`src/rtl/uart_rx_sequencer.sv`:
```
// UART receive bit-timing sequencer: start detection, mid-bit sample strobes,
// parity/stop checking and a valid/ack handshake for the completed frame.
module uart_rx_sequencer #(
    parameter int CLKS_PER_BIT = 434,
    parameter int DATA_BITS    = 8,
    parameter bit PARITY_EN    = 1'b0,
    parameter bit PARITY_ODD   = 1'b0
) (
    input  logic Clk,
    input  logic Reset,
    input  logic Rx_In,
    input  logic Enable,
    input  logic Data_Ack,
    output logic Shift_En,
    output logic Bit_Out,
    output logic Rx_Busy,
    output logic Rx_Flag,
    output logic Data_Valid,
    output logic Parity_Err,
    output logic Frame_Err,
    output logic Overrun
);

    localparam int CNT_W = $clog2(CLKS_PER_BIT);
    localparam int IDX_W = $clog2(DATA_BITS + 1);
    localparam logic [CNT_W-1:0] HALF     = CNT_W'((CLKS_PER_BIT - 1) / 2);
    localparam logic [CNT_W-1:0] LAST     = CNT_W'(CLKS_PER_BIT - 1);
    localparam logic [IDX_W-1:0] LAST_IDX = IDX_W'(DATA_BITS - 1);

    typedef enum logic [2:0] {S_IDLE, S_START, S_DATA, S_PARITY, S_STOP} state_t;

    state_t           state_q, state_d;
    logic [CNT_W-1:0] cnt_q, cnt_d;
    logic [IDX_W-1:0] idx_q, idx_d;
    logic             acc_q, acc_d;
    logic             pbad_q, pbad_d;
    logic             sync1_q, rx_s_q;
    logic             shift_q, shift_d;
    logic             bit_q, bit_d;
    logic             dv_q, dv_d;
    logic             perr_q, perr_d;
    logic             ferr_q, ferr_d;
    logic             ovr_q, ovr_d;
    logic             sample;

    always_ff @(posedge Clk or negedge Reset) begin
        if (!Reset) begin
            sync1_q <= 1'b1;
            rx_s_q  <= 1'b1;
            state_q <= S_IDLE;
            cnt_q   <= '0;
            idx_q   <= '0;
            acc_q   <= 1'b0;
            pbad_q  <= 1'b0;
            shift_q <= 1'b0;
            bit_q   <= 1'b0;
            dv_q    <= 1'b0;
            perr_q  <= 1'b0;
            ferr_q  <= 1'b0;
            ovr_q   <= 1'b0;
        end else begin
            sync1_q <= Rx_In;
            rx_s_q  <= sync1_q;
            state_q <= state_d;
            cnt_q   <= cnt_d;
            idx_q   <= idx_d;
            acc_q   <= acc_d;
            pbad_q  <= pbad_d;
            shift_q <= shift_d;
            bit_q   <= bit_d;
            dv_q    <= dv_d;
            perr_q  <= perr_d;
            ferr_q  <= ferr_d;
            ovr_q   <= ovr_d;
        end
    end

    assign sample = (cnt_q == LAST);

    always_comb begin
        state_d = state_q;
        cnt_d   = cnt_q;
        idx_d   = idx_q;
        acc_d   = acc_q;
        pbad_d  = pbad_q;
        shift_d = 1'b0;
        bit_d   = bit_q;
        dv_d    = dv_q;
        perr_d  = perr_q;
        ferr_d  = ferr_q;
        ovr_d   = 1'b0;

        // A completion in the same cycle overrides the ack-driven clear below.
        if (Data_Ack && dv_q) begin
            dv_d = 1'b0;
        end

        if (!Enable && (state_q != S_IDLE)) begin
            state_d = S_IDLE;
            cnt_d   = '0;
        end else begin
            case (state_q)
                S_IDLE: begin
                    if (Enable && !rx_s_q) begin
                        state_d = S_START;
                        cnt_d   = '0;
                    end
                end
                S_START: begin
                    if (cnt_q == HALF) begin
                        cnt_d = '0;
                        if (!rx_s_q) begin
                            state_d = S_DATA;
                            idx_d   = '0;
                            acc_d   = 1'b0;
                            pbad_d  = 1'b0;
                        end else begin
                            state_d = S_IDLE;
                        end
                    end else begin
                        cnt_d = cnt_q + 1'b1;
                    end
                end
                S_DATA: begin
                    if (sample) begin
                        shift_d = 1'b1;
                        bit_d   = rx_s_q;
                        acc_d   = acc_q ^ rx_s_q;
                        cnt_d   = '0;
                        idx_d   = idx_q + 1'b1;
                        if (idx_q == LAST_IDX) begin
                            state_d = PARITY_EN ? S_PARITY : S_STOP;
                        end
                    end else begin
                        cnt_d = cnt_q + 1'b1;
                    end
                end
                S_PARITY: begin
                    if (sample) begin
                        pbad_d  = ((acc_q ^ rx_s_q) != PARITY_ODD);
                        cnt_d   = '0;
                        state_d = S_STOP;
                    end else begin
                        cnt_d = cnt_q + 1'b1;
                    end
                end
                S_STOP: begin
                    if (sample) begin
                        perr_d  = PARITY_EN ? pbad_q : 1'b0;
                        ferr_d  = !rx_s_q;
                        dv_d    = 1'b1;
                        ovr_d   = dv_q && !Data_Ack;
                        cnt_d   = '0;
                        state_d = S_IDLE;
                    end else begin
                        cnt_d = cnt_q + 1'b1;
                    end
                end
                default: begin
                    state_d = S_IDLE;
                    cnt_d   = '0;
                end
            endcase
        end
    end

    assign Shift_En   = shift_q;
    assign Bit_Out    = bit_q;
    assign Rx_Flag    = (state_q == S_IDLE);
    assign Rx_Busy    = (state_q != S_IDLE);
    assign Data_Valid = dv_q;
    assign Parity_Err = perr_q;
    assign Frame_Err  = ferr_q;
    assign Overrun    = ovr_q;

endmodule

```
`config.mk`:
```
export PLATFORM = asap7
export DESIGN_NAME = uart_rx_sequencer
export DESIGN_NICKNAME = d
export VERILOG_FILES = /design/src/rtl/uart_rx_sequencer.sv
export SDC_FILE = /design/constraint.sdc
export NUM_CORES = 1
export LEC_CHECK = 0
export BUFFER_PORTS_ARGS = -buffer_cell BUFx2_ASAP7_75t_R
export CORE_AREA = 1 1 10.1 8.1
export CORNER = TC
export CTS_CLUSTER_SIZE = 10
export DETAILED_ROUTE_END_ITERATION = 12
export DIE_AREA = 0 0 11.1 9.1
export PLACE_DENSITY = 0.59
export REMOVE_ABC_BUFFERS = 1
export SLEW_MARGIN = 5
export SYNTH_ARGS = -nofsm -noshare
export SYNTH_HDL_FRONTEND = slang
export SYNTH_SLANG_ARGS = --single-unit
```
`constraint.sdc`:
```
# times in ps, capacitances in fF
create_clock -name Clk -period 355 [get_ports Clk]
set_input_delay 0 -clock Clk [delete_from_list [all_inputs] [get_ports Clk]]
set_output_delay 0 -clock Clk [all_outputs]
set_load 1 [all_outputs]
```
# Word-level counts from Yosys, hierarchy flattened
# Cells that the tools add are included.
# Widths: inputs -> output; s select.
[totals] output_inout_bits=8 wordCells=72 register_bits=23
[op_classes] n_reduce_logical=15 n_bitwise=1 addsub=2 n_mux=28 eq_ne=16
[ops] cell="$mux 9" count=4
[ops] cell="$pmux 9 s3" count=1
[ops] cell="$mux 3" count=7
[ops] cell="$ne 3x3->1 const B" count=5
[ops] cell="$pmux 3 s5" count=1
[ops] cell="$mux 4" count=3
[ops] cell="$mux 1" count=10
[ops] cell="$add 9x1->9 const B" count=1
[ops] cell="$eq 9x8->1 const B" count=1
[ops] cell="$eq 9x9->1 const B" count=1
[ops] cell="$pmux 4 s2" count=1
[ops] cell="$eq 3x2->1 const B" count=2
[ops] cell="$ne 2x2->1 const B" count=3
[ops] cell="$reduce_and 3->1" count=2
[ops] cell="$reduce_and 6->1" count=1
[ops] cell="$reduce_and 5->1" count=1
[ops] cell="$add 4x1->4 const B" count=1
[ops] cell="$eq 4x3->1 const B" count=1
[ops] cell="$logic_and 1x1->1" count=4
[ops] cell="$eq 3x1->1 const B" count=1
[ops] cell="$eq 3x3->1 const B" count=1
[ops] cell="$logic_not 1->1" count=3
[ops] cell="$logic_not 3->1" count=1
[ops] cell="$ne 3x1->1 const B" count=1
[ops] cell="other kinds (5)" count=5

# Longest topological paths before layout
# Gate-level depths: netlist of the first run.
[depth] depth_word=5 ltp_mapped=9

# Least setup slack after synthesis of the first run
# No wires, ideal clock.
[synth_path] path_kind="flip-flop to flip-flop" from="register state_q[1]" to="register cnt_q[8]" t_arrival_ps=292.0 period_less_slack_ps=310.6 slack_ps=44.4 required_time_ps=336.4 stages_incl_launch_ff=10 setup_time_ps=18.6 cell_sequence="DFFASRHQNx1 INVx3 OR3x1 BUFx6f INVx5 AO211x2 OR4x1 OR3x1 XNOR2x1 AND2x4"
[synth_lines] element="start: declaration" line_no="32" source="state_t state_q, state_d;"
[synth_lines] element="start signal: assignment" line_no="64" source="state_q <= state_d;"
[synth_lines] element="$reduce_bool 3->1 *"
[synth_lines] element="named net Rx_Busy" line_no="16" source="output logic Rx_Busy,"
[synth_lines] element="$logic_and 1x1->1 *" line_no="98" source="if (!Enable && (state_q != S_IDLE)) begin"
[synth_lines] element="$ne 3x1->1 (no line) / $mux 9 (equally long branches)"
[synth_lines] element="end signal: assignment" line_no="65" source="cnt_q <= cnt_d;"
[synth_lines] element="end: declaration" line_no="33" source="logic [CNT_W-1:0] cnt_q, cnt_d;"
# Mark *: on every way through the listed nets, which the timed path passes. The rest lies on a longest branch.
# A chain may end at the register's enable or synchronous reset.

# Final worst setup path of the first run
[layout_path] from="register state_q[1]" to="register cnt_q[8]"
[layout_via] elab_chain_len=4
[layout_rtl] element="$eq 3x3->1, or another cell as far along" line_no="102" source="case (state_q)"
[layout_rtl] element="$reduce_or 3->1 (no line)"
[layout_rtl] element="$pmux 9 s3" line_no="102"
[layout_rtl] element="$mux 9" line_no="98"
# Several ways; a longest one is shown, not always the timed one.

==> results.yml, run 1 <==
global_route:
  grt_max_degree: 24
  grt_usage_pct: 3.893
  grt_pass1_wl_um: 495
  grt_pass1_vias: 1077
  grt-ovfl-total: 0
timing:
  tns_ps: 0
  setup_viol_count_final: 0
  hold_slack_ps: -0.3942
  max_slew.worst_pin.slew_ps: 109.3
  max_freq_ghz: 3.016
  rsz0062_at_grt: "no"
  final_max_slew_viol_count: 0
  fin_crit_sh_pct: 93.39
  finalCriticalPeriod_ps: 331.5
  hold_viol: 1
  skew_ps: 5.046
  slew_headroom_pct: 65.85
synth:
  synth.most_common_cell: "DFFASRHQNx1"
  synth_cell_types: 30
  seq_area_frac_synth_pct: 48.26
  avgSynthCellArea_um2: 0.1445
  synthAdderAreaFrac_pct: 0
  async_flop_share_pct: 100.0
  yosysTopAreaCell: "DFFASRHQNx1"
  syn_area_um2: 18.07
  synth_area_leaders: "DFFASRHQNx1 48%, AND3x1 4.8%, AO21x1 4.8%"
  postSynthCellCount: 125
  ys_top_cells_by_count: "23 x DFFASRHQNx1, 15 x INVx1, 10 x AND3x1, 10 x AO21x1, 8 x NAND2x1"
  synthXorXnorAreaFrac_pct: 3.632
  synth_top_area_share_pct: 48.26
  ys_seq_elements: 23
  synth_comb_area_leader: "simple AND/OR/NAND/NOR gates"
  synth-compound-area-share_pct: 16.95
  yosysWarnings: 1
  synth_flop_cell: "DFFASRHQNx1"
  synth-simple-area-share_pct: 24.21
worst_setup_path:
  r2r-start: "state_q[1]"
  crit_arrival_ps: 368
  cp_data_required_time_ps: 391
  r2r_setup_slack_ps: 23
  reg2reg_depth: 8
  start_kind: "flop"
  worstSetupStartpoint: "state_q[1]"
  worst-setup-path-type: "reg -> reg"
  path_max_fanout: 7
  endpoint_kind: "flop"
clocking:
  ctsHoldBuffers: 12
  numCtsBuffers: 3
  clkLatencyLatePin_ps: 50
  ctsResizeCount: 0
  cts_setup_buffers: 0
  ctsHtreeMaxLevel: 1
  clk_pin_slew_worst_paths_ps: 42
  cts_sinks: 23
  tritoncts: "done"
  cts_max_path_buffers: 2
  clk_root_buffer_cell: "BUFx2"
pwr:
  p_leak_uw: 0.01463
  peakVddDrop_v: 0.003950
  powerDensity_nw_per_um2: 13130
finish:
  antenna_cells: 0
  fin_nets: 178
  filler_cell_count: 319
  drive_above_1_share_pct: 29.07
  synthToLayoutAreaGrowth_pct: 24.13
  multi_input_area_um2: 8.092
  fin_cells: 224
  seq_area_um2: 8.719
die:
  die_h_um: 9.100
  coreArea_um2: 63.69
  fp.dieW_um: 11.10
  start_util_pct: 28.37
  ios: 13
  die_area_um2: 101.0
  num_rows: 26
routing:
  drt_iter0_markers: 26
  num_vias: 1259
  via_per_inst: 5.621
  ant_nets: 0
  first_pass_iters: 3
  drc: 0
  wire_per_inst_um: 1.406
  wirelength_um: 315
placement:
  port_buffers: 11
  routabilityCongestion: 0.5184
  hpwlAfterDp_um: 238.1
  dpl.cell_count: 208
run_status:
  violations: "hold timing"
  status: "complete, but fails checks"
hold_path:
  hold_class: "in -> async"
job:
  cap_viol_max_count: 0
[path summary, 6_finish.rpt]
kind,end
worst max-delay path,cnt_q[8]
worst min-delay path,idx_q[2]
worst max register to register,cnt_q[8]
worst min register to register,rx_s_q
max in group asynchronous,sync1_q
min in group Clk,cnt_q[0]
[cell usage in the layout (no fill, tap or decap)]
cell	instances
AO32x1	3
OR2x2	4
NAND2x1	8
INVx1	15
BUFx10	1
BUFx2	26
OA31x2	1
OA21x2	2
AO22x1	1
INVx3	1
NOR2x1	6
TIELOx1	1
AND4x1	4
AO211x2	1
AND3x1	10
AOI21x1	3
OR3x1	6
OA211x2	1
OAI21x1	5
AND5x1	1
DFFASRHQNx1	23
AND2x4	1
XNOR2x2	3
AO21x1	10
INVx5	1
INVx2	2
AND2x2	6
OR4x1	2
XNOR2x1	1
TIEHIx1	23
[layout make-up]
type,instances,area share (%)
Sequential cell,23,38.88
Multi-Input combinational cell,79,36.09
Timing Repair Buffer,23,7.477
Tap cell,52,6.762
Tie cell,24,4.681
Inverter,19,4.226
Clock buffer,4,1.886
[power by group]
| group | total (uW) | leakage (uW) | internal, uW | switching (uW) |
|---|---|---|---|---|
| logic | 149 | 0.0106 | 67.4 | 81.4 |
| registers | 101 | 0.00351 | 78.3 | 22.6 |
| clock network | 44.8 | 0.000512 | 20.6 | 24.2 |
[sequential cells by signal, summed over array words and instances (netlist names)]
register / cells
Bit_Out: 1
Data_Valid: 1
Frame_Err: 1
Overrun: 1
Shift_En: 1
cnt_q: 9
idx_q: 4
rx_s_q: 1
state_q: 3
sync1_q: 1
[cell families after synthesis]
group | Yosys count
other | 2
buffers and inverters | 21
XOR/XNOR | 4
AO/OA/AOI/OAI | 27
flip-flops | 23
AND/OR/NAND/NOR | 48
[critical path, cell delays in order (launching register included)]
cell and delay [ps]:
DFFASRHQNx1 88, INVx3 23, OR3x1 34, INVx5 13
AO211x2 30, OR4x1 51, OR3x1 40, XNOR2x1 16
AND2x4 21
[per-layer routing]
metal  routed length, um  GRT usage [%]
M6                     0              0
M2                   145          9.833
M3                   138          6.820
M7                     0              0
M5                     3         0.5697
M4                    27          1.710
[metrics by stage]
| stage | hold WS, ps | worst slack, ps | total power (uW) | utilization, % | cell area [um2] |
|---|---|---|---|---|---|
| final | -0.3942 | 23.47 | 294.4 | 35.21 | 22.42 |
| after global routing | 2.876 | 18.50 | 305.7 | 35.21 | 22.42 |
| after CTS | 4.525 | 25.51 | 294.9 | 35.21 | 22.42 |
| after detailed placement | 5.482 | 32.32 | 249.2 | 33.17 | 21.13 |
| after global placement | 5.547 | 38.26 | 249.0 | 33.17 | 21.13 |
| after floorplan | -26.67 | 43.54 | 223.9 | - | 18.81 |
Power figures use the tool's default switching activity.
==> inputs of run 2 (changes only) <==
--- a/config.mk
+++ b/config.mk
@@ -11,7 +11,8 @@
 export CTS_CLUSTER_SIZE = 10
 export DETAILED_ROUTE_END_ITERATION = 12
 export DIE_AREA = 0 0 11.1 9.1
-export PLACE_DENSITY = 0.59
+export MAX_ROUTING_LAYER = M5
+export PLACE_DENSITY = 0.51
 export REMOVE_ABC_BUFFERS = 1
 export SLEW_MARGIN = 5
 export SYNTH_ARGS = -nofsm -noshare
==> constraint.sdc (replaced) <==
# times in ps, capacitances in fF
create_clock -name Clk -period 325 [get_ports Clk]
set_input_delay 0 -clock Clk [delete_from_list [all_inputs] [get_ports Clk]]
set_output_delay 0 -clock Clk [all_outputs]
set_load 1 [all_outputs]
==> results.yml, run 2 (synthesis gave the netlist of run 1 again) <==
pwr:
  peakVddDrop_v: 0.003795
  powerDensity_nw_per_um2: 13930
  p_leak_uw: 0.01559
clocking:
  cts_max_path_buffers: 2
  clkLatencyLatePin_ps: 48
  clk_root_buffer_cell: "BUFx2"
  ctsResizeCount: 0
  clk_pin_slew_worst_paths_ps: 38
  ctsHtreeMaxLevel: 1
  numCtsBuffers: 3
  cts_sinks: 23
  tritoncts: "done"
worst_setup_path:
  endpoint_kind: "flop"
  crit_family: "simple AND/OR/NAND/NOR gates"
  cp_data_required_time_ps: 359
  slowest_stage: "DFFASRHQNx1"
  path_buf_inv: 2
  path_max_fanout: 7
  crit_top_cell: "OR3x1"
  crit_path_max_incr_delay_ps: 75
  path_cells: "INVx3 > OR3x1 > INVx5 > AO211x2 > OR4x1 > OR3x1 > XNOR2x1 > AND2x4"
  start_kind: "flop"
  crit_arrival_ps: 335
  worst-setup-path-type: "reg -> reg"
timing:
  hold_viol: 0
  worst_slack_ps: 23.69
  slew_headroom_pct: 67.54
  final_max_slew_viol_count: 0
  rsz0062_at_grt: "no"
  max_freq_ghz: 3.319
  max_slew.worst_pin.slew_ps: 103.9
  skew_ps: 4.670
  fin_crit_sh_pct: 92.71
  tns_ps: 0
  hold_slack_ps: 5.804
  finalCriticalPeriod_ps: 301.3
  setup_viol_count_final: 0
placement:
  port_buffers: 11
  pre_cts_slack_ps: 32.25
  hpwlAfterDp_um: 236.6
  routabilityCongestion: 0.5942
  placed_cell_area_um2: 21.74
die:
  die_h_um: 9.100
  fp.dieW_um: 11.10
  coreArea_um2: 63.69
  die_area_um2: 101.0
  ios: 13
  num_rows: 26
  start_util_pct: 28.37
finish:
  largest_register_ffs: 9
  drive_above_1_share_pct: 31.84
  final_cell_mix: "27 x BUFx2, 23 x DFFASRHQNx1, 23 x TIEHIx1, 15 x INVx1"
  top_regs: "cnt_q: 9 flops, idx_q: 4 flops, state_q: 3 flops"
  final_common_cell: "BUFx2"
  final_cell_area_um2: 22.91
  fin_nets: 185
  largest-register: "cnt_q"
  synthToLayoutAreaGrowth_pct: 26.79
  final_core_util_pct: 35.97
  antenna_cells: 0
global_route:
  grt_max_degree: 24
  grt_pass1_wl_um: 516
  grt_pass1_vias: 1155
  grt_usage_pct: 5.158
  grt-ovfl-total: 0
routing:
  wire_per_inst_um: 1.320
  via_per_inst: 5.403
  ant_nets: 0
  num_vias: 1248
  wirelength_um: 305
  drc: 0
  first_pass_iters: 2
  drt_iter0_markers: 16
job:
  cap_viol_max_count: 0
run_status:
  status: "completed"
hold_path:
  hold_class: "in -> async"
run 2: cell count changes in the layout (fill, tap and decap cells not counted), sizes merged:
cell  change
BUF       +7
run 2: worst reg2reg max path, stage by stage (launching register included):
cell and delay [ps]:
DFFASRHQNx1 75, INVx3 19, OR3x1 33, INVx5 13
AO211x2 30, OR4x1 43, OR3x1 38, XNOR2x1 16
AND2x4 20
run 2: final cells by class:
cell class	instances	area, um2
Inverter	19	0.9477
Timing Repair Buffer	30	2.289
Clock buffer	4	0.2916
Sequential cell	23	8.719
Tap cell	52	1.516
Multi-Input combinational cell	79	8.092
Tie cell	24	1.050
Fill cell	317	40.78
run 2: what timing repair did:
item / CTS / global route
hold buffers: 12 / 0
endpoints found under the hold margin: 30 / 0
setup buffers: 0 / 0
run 2: path summary, 6_finish.rpt:
path,start,to,slack [ps],cells past startpoint
worst min register to register,sync1_q,rx_s_q,44,1
worst min-delay path,Reset,Shift_En,6,4
worst max register to register,state_q[1],cnt_q[8],24,8
min in group Clk,Enable,state_q[2],10,4
max in group asynchronous,Reset,rx_s_q,264,4
worst max-delay path,state_q[1],cnt_q[8],24,8
run 2: through the flow:
step	std cells	power [uW]
3_3_place_gp	215	280.3
4_1_cts	231	321.7
6_report	231	319.0
3_5_place_dp	215	282.1
5_1_grt	231	332.2
2_1_floorplan	145	244.5
run 2: power breakdown:
group | total, uW | switching [uW] | internal [uW]
clock network | 36.9 | 24.3 | 12.6
registers | 103 | 17.4 | 85.5
logic | 179 | 96.8 | 82.4
total | 319 | 138 | 181
run 2: metal layers:
metal / vias to the layer above / wire length, um / track usage, %
M1: 501 / - / -
M2: 698 / 131 / 9.114
M3: 44 / 149 / 8.048
M4: 5 / 18 / 1.154
M5: 0 / 6 / 0.8764
M6: 0 / 0 / -
M7: - / 0 / -
==> inputs of run 3 (changes only) <==
--- a/config.mk
+++ b/config.mk
@@ -14,6 +14,7 @@
 export MAX_ROUTING_LAYER = M5
 export PLACE_DENSITY = 0.51
 export REMOVE_ABC_BUFFERS = 1
+export SETUP_SLACK_MARGIN = 50.0
 export SLEW_MARGIN = 5
 export SYNTH_ARGS = -nofsm -noshare
 export SYNTH_HDL_FRONTEND = slang
==> results.yml, run 3 (synthesis gave the netlist of run 1 again) <==
run_status:
  status: "completed"
timing:
  slew_headroom_pct: 67.33
  setup_viol_count_final: 0
  max_freq_ghz: 3.626
  finalCriticalPeriod_ps: 275.8
  fin_crit_sh_pct: 84.86
  skew_ps: 4.819
  tns_ps: 0
  max_slew.worst_pin.slew_ps: 104.5
  final_max_slew_viol_count: 0
  hold_viol: 0
  rsz0062_at_grt: "yes"
  worst_slack_ps: 49.19
clocking:
  clkLatencyLatePin_ps: 49
  numCtsBuffers: 3
  tritoncts: "done"
  cts_max_path_buffers: 2
  clk_pin_slew_worst_paths_ps: 38
  clk_root_buffer_cell: "BUFx2"
  cts_sinks: 23
  ctsHtreeMaxLevel: 1
routing:
  first_pass_iters: 2
  drc: 0
  via_per_inst: 5.414
  drt_iter0_markers: 15
  num_vias: 1348
  ant_nets: 0
  wirelength_um: 334
  wire_per_inst_um: 1.341
die:
  coreArea_um2: 63.69
  num_rows: 26
  ios: 13
  fp.dieW_um: 11.10
  start_util_pct: 28.37
  die_h_um: 9.100
  die_area_um2: 101.0
finish:
  largest_register_ffs: 9
  drive_above_1_share_pct: 41.12
  final_cell_mix: "27 x BUFx2, 23 x DFFASRHQNx1, 23 x TIEHIx1, 23 x BUFx3, 14 x INVx1"
  filler_cell_count: 323
  final_common_cell: "BUFx2"
  top_regs: "cnt_q: 9 flops, idx_q: 4 flops, state_q: 3 flops"
  largest-register: "cnt_q"
  antenna_cells: 0
  fin_nets: 203
  synthToLayoutAreaGrowth_pct: 37.85
pwr:
  p_sw_share_pct: 41.02
  p_leak_uw: 0.01890
  powerDensity_nw_per_um2: 15030
  sequentialPowerShare_pct: 27.5
  power.clock.fraction_pct: 9.9
  p_comb_share_pct: 62.6
  p_sw_uw: 153.5
  peakVddDrop_v: 0.004308
  p_int_uw: 220.7
global_route:
  grt_use_m2_pct: 9.405
  use_m4_pct: 1.154
  use_m3_pct: 9.308
  grt_usage_pct: 5.599
  busiest_layer: "M2"
  grt_pass1_wl_um: 564
  grt-ovfl-total: 0
  grt_max_degree: 24
  grt_pass1_vias: 1263
worst_setup_path:
  worst-setup-path-type: "reg -> reg"
  crit_path_max_incr_delay_ps: 71
  slowest_stage: "DFFASRHQNx1"
  cp_data_required_time_ps: 358
  r2r_setup_slack_ps: 49
  r2r-start: "cnt_q[7]"
  path_cells: "INVx1 > AND4x2 > AO32x1 > OA31x2 > BUFx3 > AND3x1 > AO21x1"
  endpoint_kind: "flop"
  path_max_fanout: 5
  reg2reg_depth: 7
  start_kind: "flop"
  r2r-end: "state_q[0]"
  path_buf_inv: 2
  crit_arrival_ps: 309
  crit_family: "compound AO/OA/AOI/OAI gates"
placement:
  routabilityCongestion: 0.5942
  port_buffers: 11
  pre_cts_slack_ps: 32.25
  hpwlAfterDp_um: 236.6
job:
  cap_viol_max_count: 0
hold_path:
  hold_class: "in -> async"
run 3: how the worst max path moves through the flow:
stage	from	slack, ps	cells after the start	end
finish	cnt_q[7]	49	7	state_q[0]
global route	state_q[1]	45	7	cnt_q[5]
CTS	state_q[1]	43	8	cnt_q[8]
detailed placement	state_q[1]	32	8	cnt_q[8]
global placement	state_q[1]	35	8	cnt_q[8]
floorplan	state_q[1]	14	8	cnt_q[8]
run 3: metal layers:
layer	routed length [um]	up-vias
M7	0	-
M6	0	0
M5	6	0
M4	21	5
M3	170	57
M2	135	748
M1	-	538
run 3: power by group through the flow:
stage | Combinational, uW | Clock (uW) | Sequential [uW]
2_1_floorplan | 135 | 0 | 109
5_1_grt | 244 | 40.1 | 104
3_3_place_gp | 175 | 0 | 105
3_5_place_dp | 177 | 0 | 105
4_1_cts | 214 | 38.9 | 103
6_report | 234 | 37.1 | 103
run 3: per-stage QoR:
stage / util, % / power [uW] / instances / hold WS [ps] / cell area, um2
final: 39.10 / 374.3 / 249 / 5.415 / 24.90
after global routing: 39.10 / 388.7 / 249 / 8.913 / 24.90
after CTS: 37.91 / 356.1 / 243 / 5.765 / 24.14
after detailed placement: 34.13 / 282.1 / 215 / 5.492 / 21.74
after global placement: 34.13 / 280.3 / 215 / 5.609 / 21.74
after floorplan: - / 244.5 / 145 / -26.67 / 18.81
run 3: area by class of cell:
| type | count | area [um2] | area share [%] |
|---|---|---|---|
| inverters | 19 | 0.9623 | 3.864 |
| multi-input cells | 79 | 8.413 | 33.78 |
| well taps | 52 | 1.516 | 6.089 |
| clock buffers | 4 | 0.2916 | 1.171 |
| tie cells | 24 | 1.050 | 4.215 |
| repair buffers | 48 | 3.951 | 15.87 |
| flip-flops and latches | 23 | 8.719 | 35.01 |
run 3: tightest hold or removal path: stages:
cell   delay, ps
BUFx2         13
BUFx2         15
BUFx2         15
BUFx2         51
run 3: timing repair:
action / in CTS / in global routing
hold buffers: 12 / 0
setup buffers: 12 / 6
gates cloned: 0 / 0
endpoints found under the setup margin: 9 / 9
pin swaps: 5 / 13
resized for setup: 3 / 4
endpoints found under the hold margin: 30 / 0
